File: src/rtl/lcd_pkg.sv
// Shared definitions for the ST7735 PMOD LCD path: transmitter state encoding,
// controller opcodes, panel geometry and D/C pin levels.
package lcd_pkg;

    typedef enum logic [2:0] {
        ST_IDLE  = 3'd0,
        ST_SETUP = 3'd1,
        ST_LOW   = 3'd2,
        ST_HIGH  = 3'd3,
        ST_END   = 3'd4,
        ST_GAP   = 3'd5
    } tx_state_t;

    localparam logic [7:0] OP_SLPOUT = 8'h11;
    localparam logic [7:0] OP_CASET  = 8'h2A;
    localparam logic [7:0] OP_RASET  = 8'h2B;
    localparam logic [7:0] OP_RAMWR  = 8'h2C;
    localparam logic [7:0] OP_COLMOD = 8'h3A;
    localparam logic [7:0] OP_MADCTL = 8'h36;
    localparam logic [7:0] OP_DISPON = 8'h29;

    localparam int LCD_W = 80;
    localparam int LCD_H = 160;

    localparam logic DC_CMD  = 1'b0;
    localparam logic DC_DATA = 1'b1;

endpackage

File: src/rtl/lcd_spi_byte_tx_if.sv
// Byte handshake between the command/pixel sequencer (master) and the SPI
// byte transmitter (slave).
interface lcd_spi_byte_tx_if;

    logic       TX_VALID;
    logic [7:0] TX_DATA;
    logic       TX_DC;
    logic       TX_LAST;
    logic       TX_READY;
    logic       BUSY;

    modport master (
        output TX_VALID, TX_DATA, TX_DC, TX_LAST,
        input  TX_READY, BUSY
    );

    modport slave (
        input  TX_VALID, TX_DATA, TX_DC, TX_LAST,
        output TX_READY, BUSY
    );

endinterface

File: src/rtl/lcd_spi_byte_tx.sv
// Serialises one byte per handshake MSB-first onto the ST7735 SPI pins (mode 3),
// holding CS low across bytes until a byte flagged as last has gone out.
module lcd_spi_byte_tx
    import lcd_pkg::*;
#(
    parameter int CLK_DIV = 1
) (
    input  logic              CLK,
    input  logic              RESET,
    lcd_spi_byte_tx_if.slave  tx,
    output logic              SCL,
    output logic              MOSI,
    output logic              DC,
    output logic              CS
);

    localparam int              CW       = (CLK_DIV < 1) ? 1 : $clog2(CLK_DIV + 1);
    localparam logic [CW-1:0]   CNT_LAST = CW'(CLK_DIV - 1);

    tx_state_t     state_reg, state_next;
    logic [CW-1:0] cnt_reg, cnt_next;
    logic [2:0]    bit_reg, bit_next;
    logic [7:0]    data_reg, data_next;
    logic          last_reg, last_next;
    logic          gap_half_reg, gap_half_next;
    logic          scl_reg, scl_next;
    logic          mosi_reg, mosi_next;
    logic          dc_reg, dc_next;
    logic          cs_reg, cs_next;

    logic          tx_ready;
    logic          accept;
    logic          phase_end;

    assign tx_ready  = (state_reg == ST_IDLE) & ~RESET;
    assign accept    = tx.TX_VALID & tx_ready;
    assign phase_end = (cnt_reg == CNT_LAST);

    always_ff @(posedge CLK) begin
        if (RESET) begin
            state_reg    <= ST_IDLE;
            cnt_reg      <= '0;
            bit_reg      <= 3'd7;
            data_reg     <= 8'h00;
            last_reg     <= 1'b0;
            gap_half_reg <= 1'b0;
            scl_reg      <= 1'b1;
            mosi_reg     <= 1'b1;
            dc_reg       <= 1'b1;
            cs_reg       <= 1'b1;
        end else begin
            state_reg    <= state_next;
            cnt_reg      <= cnt_next;
            bit_reg      <= bit_next;
            data_reg     <= data_next;
            last_reg     <= last_next;
            gap_half_reg <= gap_half_next;
            scl_reg      <= scl_next;
            mosi_reg     <= mosi_next;
            dc_reg       <= dc_next;
            cs_reg       <= cs_next;
        end
    end

    always_comb begin
        state_next    = state_reg;
        cnt_next      = cnt_reg;
        bit_next      = bit_reg;
        data_next     = data_reg;
        last_next     = last_reg;
        gap_half_next = gap_half_reg;
        scl_next      = scl_reg;
        mosi_next     = mosi_reg;
        dc_next       = dc_reg;
        cs_next       = cs_reg;

        case (state_reg)
            ST_IDLE: begin
                if (accept) begin
                    data_next  = tx.TX_DATA;
                    last_next  = tx.TX_LAST;
                    dc_next    = tx.TX_DC;
                    cs_next    = 1'b0;
                    mosi_next  = tx.TX_DATA[7];
                    bit_next   = 3'd7;
                    cnt_next   = '0;
                    state_next = ST_SETUP;
                end
            end

            // SCL stays high here so CS/DC/MOSI settle before the first falling edge.
            ST_SETUP: begin
                if (phase_end) begin
                    cnt_next   = '0;
                    scl_next   = 1'b0;
                    state_next = ST_LOW;
                end else begin
                    cnt_next = cnt_reg + 1'b1;
                end
            end

            ST_LOW: begin
                if (phase_end) begin
                    cnt_next   = '0;
                    scl_next   = 1'b1;
                    state_next = ST_HIGH;
                end else begin
                    cnt_next = cnt_reg + 1'b1;
                end
            end

            ST_HIGH: begin
                if (phase_end) begin
                    cnt_next = '0;
                    if (bit_reg == 3'd0) begin
                        state_next = ST_END;
                    end else begin
                        bit_next   = bit_reg - 3'd1;
                        mosi_next  = data_reg[bit_reg - 3'd1];
                        scl_next   = 1'b0;
                        state_next = ST_LOW;
                    end
                end else begin
                    cnt_next = cnt_reg + 1'b1;
                end
            end

            ST_END: begin
                if (last_reg) begin
                    cs_next       = 1'b1;
                    gap_half_next = 1'b0;
                    state_next    = ST_GAP;
                end else begin
                    state_next = ST_IDLE;
                end
            end

            // Two D-cycle halves keep the counter at its narrow width.
            ST_GAP: begin
                if (phase_end) begin
                    cnt_next = '0;
                    if (gap_half_reg) begin
                        gap_half_next = 1'b0;
                        state_next    = ST_IDLE;
                    end else begin
                        gap_half_next = 1'b1;
                    end
                end else begin
                    cnt_next = cnt_reg + 1'b1;
                end
            end

            default: begin
                state_next = ST_IDLE;
            end
        endcase
    end

    assign tx.TX_READY = tx_ready;
    assign tx.BUSY     = (state_reg != ST_IDLE);
    assign SCL         = scl_reg;
    assign MOSI        = mosi_reg;
    assign DC          = dc_reg;
    assign CS          = cs_reg;

endmodule

File: src/flat_wrapper.sv
// flat-port wrapper written by rule: the top's interface ports become plain ports
module lcd_spi_byte_tx_flat import lcd_pkg::*;
#(
    parameter int CLK_DIV = 1
)
  (CLK, RESET, SCL, MOSI, DC, CS, tx_TX_VALID, tx_TX_DATA, tx_TX_DC, tx_TX_LAST, tx_TX_READY, tx_BUSY);
  lcd_spi_byte_tx_if tx_i ();
  input  logic CLK;
  input  logic RESET;
  output logic SCL;
  output logic MOSI;
  output logic DC;
  output logic CS;
  input wire logic [$bits(tx_i.TX_VALID)-1:0] tx_TX_VALID;
  input wire logic [$bits(tx_i.TX_DATA)-1:0] tx_TX_DATA;
  input wire logic [$bits(tx_i.TX_DC)-1:0] tx_TX_DC;
  input wire logic [$bits(tx_i.TX_LAST)-1:0] tx_TX_LAST;
  output wire logic [$bits(tx_i.TX_READY)-1:0] tx_TX_READY;
  output wire logic [$bits(tx_i.BUSY)-1:0] tx_BUSY;
  assign tx_i.TX_VALID = tx_TX_VALID;
  assign tx_i.TX_DATA = tx_TX_DATA;
  assign tx_i.TX_DC = tx_TX_DC;
  assign tx_i.TX_LAST = tx_TX_LAST;
  assign tx_TX_READY = tx_i.TX_READY;
  assign tx_BUSY = tx_i.BUSY;
  lcd_spi_byte_tx #(.CLK_DIV(CLK_DIV)) u_core (.CLK(CLK), .RESET(RESET), .tx(tx_i), .SCL(SCL), .MOSI(MOSI), .DC(DC), .CS(CS));
endmodule
File: config.mk
export PLATFORM = asap7
export DESIGN_NAME = lcd_spi_byte_tx_flat
export DESIGN_NICKNAME = d
export VERILOG_FILES = /design/src/rtl/lcd_pkg.sv /design/src/rtl/lcd_spi_byte_tx_if.sv /design/src/rtl/lcd_spi_byte_tx.sv /design/src/flat_wrapper.sv
export SDC_FILE = /design/constraint.sdc
export NUM_CORES = 1
export LEC_CHECK = 0
export ABC_AREA = 1
export BUFFER_PORTS_ARGS = -buffer_cell BUFx2_ASAP7_75t_R
export CORE_UTILIZATION = 44
export CORNER = BC
export DETAILED_ROUTE_END_ITERATION = 8
export PLACE_DENSITY = 0.67
export SETUP_SLACK_MARGIN = 10.0
export SYNTH_ARGS = -nofsm -noshare
export SYNTH_HDL_FRONTEND = slang
export SYNTH_SLANG_ARGS = --single-unit
File: constraint.sdc
# times in ps, capacitances in fF
create_clock -name CLK -period 220 [get_ports CLK]
set_input_delay 44 -clock CLK [delete_from_list [all_inputs] [get_ports CLK]]
set_output_delay 44 -clock CLK [all_outputs]
set_load 5 [all_outputs]
==> flow_metrics.tcl, run 1 <==
set metrics [dict create \
    result_of_the_run "finished, final reports clean" \
    route.m4.wl_um 16 \
    fp.dieH_um 8.39 \
    core_occupancy_in_the_finished_layout_pct 51.8 \
    maxCapViolations 0 \
    power.density_nw_per_um2 18700 \
    final-setup-viol-count 0 \
    syn_area_per_cell_um2 0.135 \
    worstSetupEndpoint "tx_TX_READY" \
    cts.clk_slew.worst_paths_ps 29 \
    num-fill-cells 232 \
    report.final.hold_viol_count 0 \
    clock_latency_ps 35 \
    worst_r2r_endpoint "u_core.bit_reg[1]" \
    wire_per_inst_um 1.29 \
    cp.required_ps 176 \
    multi_input_comb_area_um2 10.3 \
    cts_post_setup_buffers_inserted 0 \
    boundaryPins 19 \
    final_common_cell "BUFx2" \
    critical_path_arrival_ps 158 \
    clock_path_buffers 2 \
    setup.worst_path.start_class "register" \
    initial_core_utilization_pct 45.8 \
    synth.net_count 146 \
    first_pass_iters 2 \
    via_count 1087 \
    numPortBuffers 18 \
    worst_slew_pin_slew_ps 68.4 \
    max_freq_ghz 4.94 \
    grt_pass1_wl_um 453 \
    coreArea_um2 39.2 \
    overflow 0 \
    first_global_vias 1111 \
    totalNegativeSetupSlack_ps 0 \
    post_route_cells_drive_above_1_share_pct 34.2 \
    timing.critical_path.from "u_core.state_reg[2]" \
    initialDrtViolationCount 24 \
    synth.cell_area_um2 18.0 \
    slew_headroom_pct 78.6 \
    wl_um 255 \
    detail-route-antenna-nets 0 \
    yosysWarningCount 1 \
    m3_wirelength_um 116 \
    whs_path_depth 3 \
    worstSetupPathType "reg2out" \
    area_growth_synth_to_finish_pct 13.1 \
    end_kind "primary output" \
    wl_m2_um 109 \
    cts_buffers 3 \
    num_rows 23 \
    irDropWorstVdd_mv 4.56 \
    worst-path-max-fanout 7 \
    flip_flop_and_latch_count_after_synthesis 20 \
    layout_min_cycle_time_ps 202 \
    die-area_um2 70.4 \
    synthCells 133 \
    drt-vias-per-instance 5.49 \
    cts_max_level 1 \
    ys_types 29 \
    r2r.worst_path.cells 7 \
    placed_area_um2 20.0 \
    grt_use_total_pct 5.05 \
    cts_hold_buf 0 \
    post_cts.resized_instances 0 \
    cts_tree "built" \
    final.period_utilization_pct 92.0 \
    regToRegStartpoint "u_core.bit_reg[0]" \
    largest_net_degree_at_the_start_of_global_routing 20 \
    cts_sinks 20 \
    largest_reg_flops 8 \
    routability_cong 0.496 \
    remaining_drc_errors 0 \
    stdcell_area_um2 20.3 \
    r2r_setup_slack_ps 46 \
    place.detailed.hpwl_um 217 \
    static-leakage-power_nw 11.8 \
    layout.area.seq_um2 5.83 \
    clk_root_buffer_cell "BUFx2" \
    ys_seq_area_share_pct 32.4 \
    grt_setup_unrepaired "no" \
    power.total_mw 0.380 \
    final_net_count 166 \
    antenna_cells 0 \
    die_x_um 8.39 \
    hp-class "in2reg" \
    largest_clock_skew_in_the_final_design_ps 2.77 \
    drv_slew 0 \
    mostFrequentLayoutCells "21 x BUFx2, 20 x DFFHQNx1, 16 x AOI21x1, 15 x OAI21x1" \
]
## kinds of logic (layout without fill, tap and decap cells)
| family | Yosys count | in the layout | share of synthesized area, % |
|---|---|---|---|
| buf+inv | 26 | 45 | 10.5 |
| compound gates | 39 | 39 | 25.2 |
| flops | 20 | 20 | 32.4 |
| simple gates | 46 | 46 | 30.1 |
| xor+xnor | 2 | 2 | 1.78 |
## metal layers
layer  vias to the layer above  global-route usage, %  part of all wire (%)
M2                         573                   11.2                    43
M5                           0                   2.39                   4.7
M3                          35                   9.46                    45
M4                          14                   1.80                   6.3
M1                         465                      -                     -
M6                           0                      0                     0
M7                           -                      0                     0
## cells in the mapped netlist
| library cell | number | share of area, % |
|---|---|---|
| AOI22x1 | 1 | 0.81 |
| BUFx3 | 1 | 0.49 |
| AO21x1 | 4 | 1.9 |
| AOI21x1 | 16 | 10 |
| AND3x4 | 2 | 2.3 |
| OAI21x1 | 15 | 9.7 |
| XOR2x2 | 1 | 0.89 |
| AND2x2 | 2 | 0.97 |
| DFFHQNx1 | 20 | 32 |
| INVx1 | 13 | 3.2 |
| NAND3x1 | 4 | 3.6 |
| BUFx6f | 3 | 2.4 |
| OA22x2 | 1 | 0.81 |
| INVx2 | 6 | 1.9 |
| OR3x1 | 2 | 0.97 |
| NOR2x1 | 7 | 3.4 |
| OA21x2 | 1 | 0.57 |
| BUFx2 | 1 | 0.41 |
| AND3x1 | 3 | 1.5 |
| NAND2x2 | 8 | 6.5 |
| NAND3x2 | 1 | 1.6 |
| NOR2x2 | 2 | 1.6 |
| AOI211x1 | 1 | 0.97 |
| NAND2x1 | 13 | 6.3 |
| BUFx12f | 1 | 1.5 |
| OR4x1 | 1 | 0.57 |
| XNOR2x2 | 1 | 0.89 |
| AND2x4 | 1 | 0.81 |
| INVx5 | 1 | 0.57 |
## power by group
group | switching, mW | internal (mW)
Clock | 0.0469 | 0.0212
Sequential | 0.0143 | 0.158
Combinational | 0.0866 | 0.0525
Total | 0.148 | 0.232
## worst min-delay path by stage
stage | from | end | slack, ps
final | tx_TX_DC | u_core.DC | 18
after floorplan | u_core.DC | u_core.DC | 34
after global placement | u_core.DC | u_core.DC | 35
after global routing | tx_TX_DATA[3] | u_core.data_reg[3] | 17
after detailed placement | u_core.DC | u_core.DC | 35
after CTS | tx_TX_DC | u_core.DC | 19
## critical path, stage by stage (launching register included)
cell	delay, ps
DFFHQNx1	63
NAND2x2	28
NOR2x1	10
BUFx2	21
## cell type report
cell class	count	share of cell area, %
flip-flops and latches	20	28.7
well taps	46	6.60
repair buffers	21	7.75
clock buffers	3	1.08
clock inverters	1	0.359
multi-input cells	87	50.5
inverters	20	5.02
## stage by stage
stage	instances	hold slack [ps]	setup WS, ps
2_1_floorplan	133	34.0	55.5
3_3_place_gp	194	34.7	46.1
3_5_place_dp	194	35.3	42.9
4_1_cts	198	18.7	17.8
5_1_grt	198	17.1	13.1
6_report	198	18.1	17.7
Note: power is estimated with default switching activity, not from simulation.
==> run 2, diff against run 1 <==
--- a/config.mk
+++ b/config.mk
@@ -5,12 +5,11 @@
 export SDC_FILE = /design/constraint.sdc
 export NUM_CORES = 1
 export LEC_CHECK = 0
-export ABC_AREA = 1
 export BUFFER_PORTS_ARGS = -buffer_cell BUFx2_ASAP7_75t_R
 export CORE_UTILIZATION = 44
 export CORNER = BC
 export DETAILED_ROUTE_END_ITERATION = 8
-export PLACE_DENSITY = 0.67
+export PLACE_DENSITY = 0.68
 export SETUP_SLACK_MARGIN = 10.0
 export SYNTH_ARGS = -nofsm -noshare
 export SYNTH_HDL_FRONTEND = slang
==> run 2 against run 1 <==
Against the previous run: synthesized cell count down 15%; clock power down 13%; sequential share of layout area up 5.5 points; highest routed layer unchanged.
==> flow_metrics.tcl, run 2 <==
set metrics [dict create \
    result_of_the_run "finished, final reports clean" \
    m3_wirelength_um 107 \
    first_pass_iters 2 \
    final-setup-viol-count 0 \
    crit_path_top_delay_cell "DFFHQNx1" \
    worst_slew_pin_slew_ps 44.2 \
    timing.critical_path.slowest_cell_delay_ps 55 \
    synth.cell_area_um2 14.8 \
    synth_most_common_cell "DFFHQNx1" \
    use_m4_pct 2.24 \
    irDropWorstVdd_mv 6.56 \
    cts_tree "built" \
    largest_net_degree_at_the_start_of_global_routing 18 \
    cts_post_setup_buffers_inserted 0 \
    fin_worst_hold_slack_ps 22.5 \
    grt_use_total_pct 5.38 \
    grt_pass1_wl_um 410 \
    critical_path_arrival_ps 144 \
    synthFlopType "DFFHQNx1" \
    cts.clk_slew.worst_paths_ps 24 \
    numPortBuffers 18 \
    cts_hold_buf 0 \
    global_route_hottest_layer "M2" \
    syn_area_per_cell_um2 0.131 \
    wl_m2_um 99 \
    finalWorstSetupSlack_ps 31.7 \
    ys_types 27 \
    largest_reg_flops 8 \
    report.final.hold_viol_count 0 \
    num_rows 21 \
    clock_path_buffers 2 \
    cts_buffers 3 \
    max_freq_ghz 5.31 \
    flip_flop_and_latch_count_after_synthesis 20 \
    totalNegativeSetupSlack_ps 0 \
    largest_clock_skew_in_the_final_design_ps 2.15 \
    async_reset_ff_share_pct 0 \
    mostFrequentLayoutCells "21 x BUFx2, 20 x DFFHQNx1, 14 x OA21x2, 13 x INVx1, 10 x AO21x1" \
    area_growth_synth_to_finish_pct 15.4 \
    die_x_um 7.80 \
    synthCells 113 \
    gr-usage-m2_pct 12.4 \
    power.total_mw 0.295 \
    remaining_drc_errors 0 \
    wl_um 233 \
    post_cts.resized_instances 0 \
    overflow 0 \
    yosysWarningCount 1 \
    multi_input_comb_area_um2 7.51 \
    initialDrtViolationCount 19 \
    antenna_cells 0 \
    layout_min_cycle_time_ps 188 \
    final.period_utilization_pct 85.6 \
    hp-class "in2reg" \
    num-fill-cells 192 \
    synthDominantCellAreaShare_pct 39.4 \
    worst-path-max-fanout 5 \
    crit_chain "NAND3x2 > NOR2x1 > BUFx2" \
    placed_area_um2 16.9 \
    die-area_um2 60.8 \
    power.density_nw_per_um2 17300 \
    grt_setup_unrepaired "no" \
    r2r_setup_slack_ps 46 \
    wire_per_inst_um 1.34 \
    synth.net_count 126 \
    cp.required_ps 176 \
    maxCapViolations 0 \
    cts_max_level 1 \
    place.detailed.hpwl_um 189 \
    clock_latency_ps 34 \
    top_cell_type_by_total_area_after_synthesis "DFFHQNx1" \
    first_global_vias 984 \
    coreArea_um2 32.5 \
    drv_slew 0 \
    groute.layer.m3.usage_pct 9.74 \
    slew_headroom_pct 86.2 \
    dpl_worst_slack_ps 42.1 \
    initial_core_utilization_pct 45.6 \
    final_common_cell "BUFx2" \
    final_net_count 147 \
    fp.dieH_um 7.80 \
    cts_sinks 20 \
    via_count 983 \
    layout.area.seq_um2 5.83 \
    stdcell_area_um2 17.1 \
    synth_area_leaders "DFFHQNx1 39%, OA21x2 9.7%, OAI21x1 6.3%" \
    routability_cong 0.468 \
    detail-route-antenna-nets 0 \
    worstSetupPathType "reg2out" \
    ys_seq_area_share_pct 39.4 \
    setup.worst_path.start_class "register" \
    drt-vias-per-instance 5.65 \
    route.m4.wl_um 18 \
    post_route_cells_drive_above_1_share_pct 43.2 \
    netlist_top_cells_count "20 x DFFHQNx1, 14 x OA21x2, 13 x INVx1" \
    clk_root_buffer_cell "BUFx2" \
    end_kind "primary output" \
    static-leakage-power_nw 10.4 \
    boundaryPins 19 \
]
## run 2: changes by cell type in the layout (fill, tap and decap cells not counted), sizes merged, moves of 6 or more
cell	delta
NOR2	-6
INV	-7
NAND2	-16
OA21	+13
OAI21	-7
AOI21	-13
AO21	+7
## run 2: path summary, 6_finish.rpt
kind | from | end | cells past startpoint
max | u_core.state_reg[1] | tx_TX_READY | 3
min | tx_TX_DATA[0] | u_core.data_reg[0] | 2
max reg2reg | u_core.state_reg[1] | u_core.CS | 5
min reg2reg | u_core.data_reg[7] | u_core.data_reg[7] | 2
## run 2: per-stage QoR
stage	util (%)	instances
floorplan	-	113
global placement	51.9	171
detailed placement	51.9	171
CTS	52.6	174
global route	52.6	174
finish	52.6	174
## run 2: cell type report
cell class | count | area share [%]
sequential | 20 | 34.2
inverter | 14 | 3.67
clock buffer | 3 | 1.28
tap | 42 | 7.17
multi-input combinational | 73 | 44.0
timing repair buffer | 22 | 9.74
## run 2: logic make-up (layout without fill, tap and decap cells)
kind of cell | after synthesis | after routing | synth area share (%)
AOI/OAI and AO/OA | 40 | 40 | 28.9
and+or+nand+nor | 33 | 33 | 21.9
buffers and inverters | 20 | 39 | 9.85
DFF | 20 | 20 | 39.4
## run 2: per-layer routing
metal  part of all wire (%)  up-vias
M2                       42      509
M1                        -      420
M4                      7.7       12
M3                       46       42
M7                        0        -
M5                      3.4        0
M6                        0        0
## run 2: worst max-delay path: cells and delay by family (launching register included)
family,cells,cell delay [ps]
AND/OR/NAND/NOR,2,33
flip-flops,1,55
buffers and inverters,1,21
## run 2: power breakdown
group	leakage (nW)	switching (mW)	internal, mW	total (mW)
Combinational	7.23	0.0348	0.0365	0.0713
Clock	0.130	0.0407	0.0187	0.0594
Sequential	3.00	0.0107	0.153	0.164
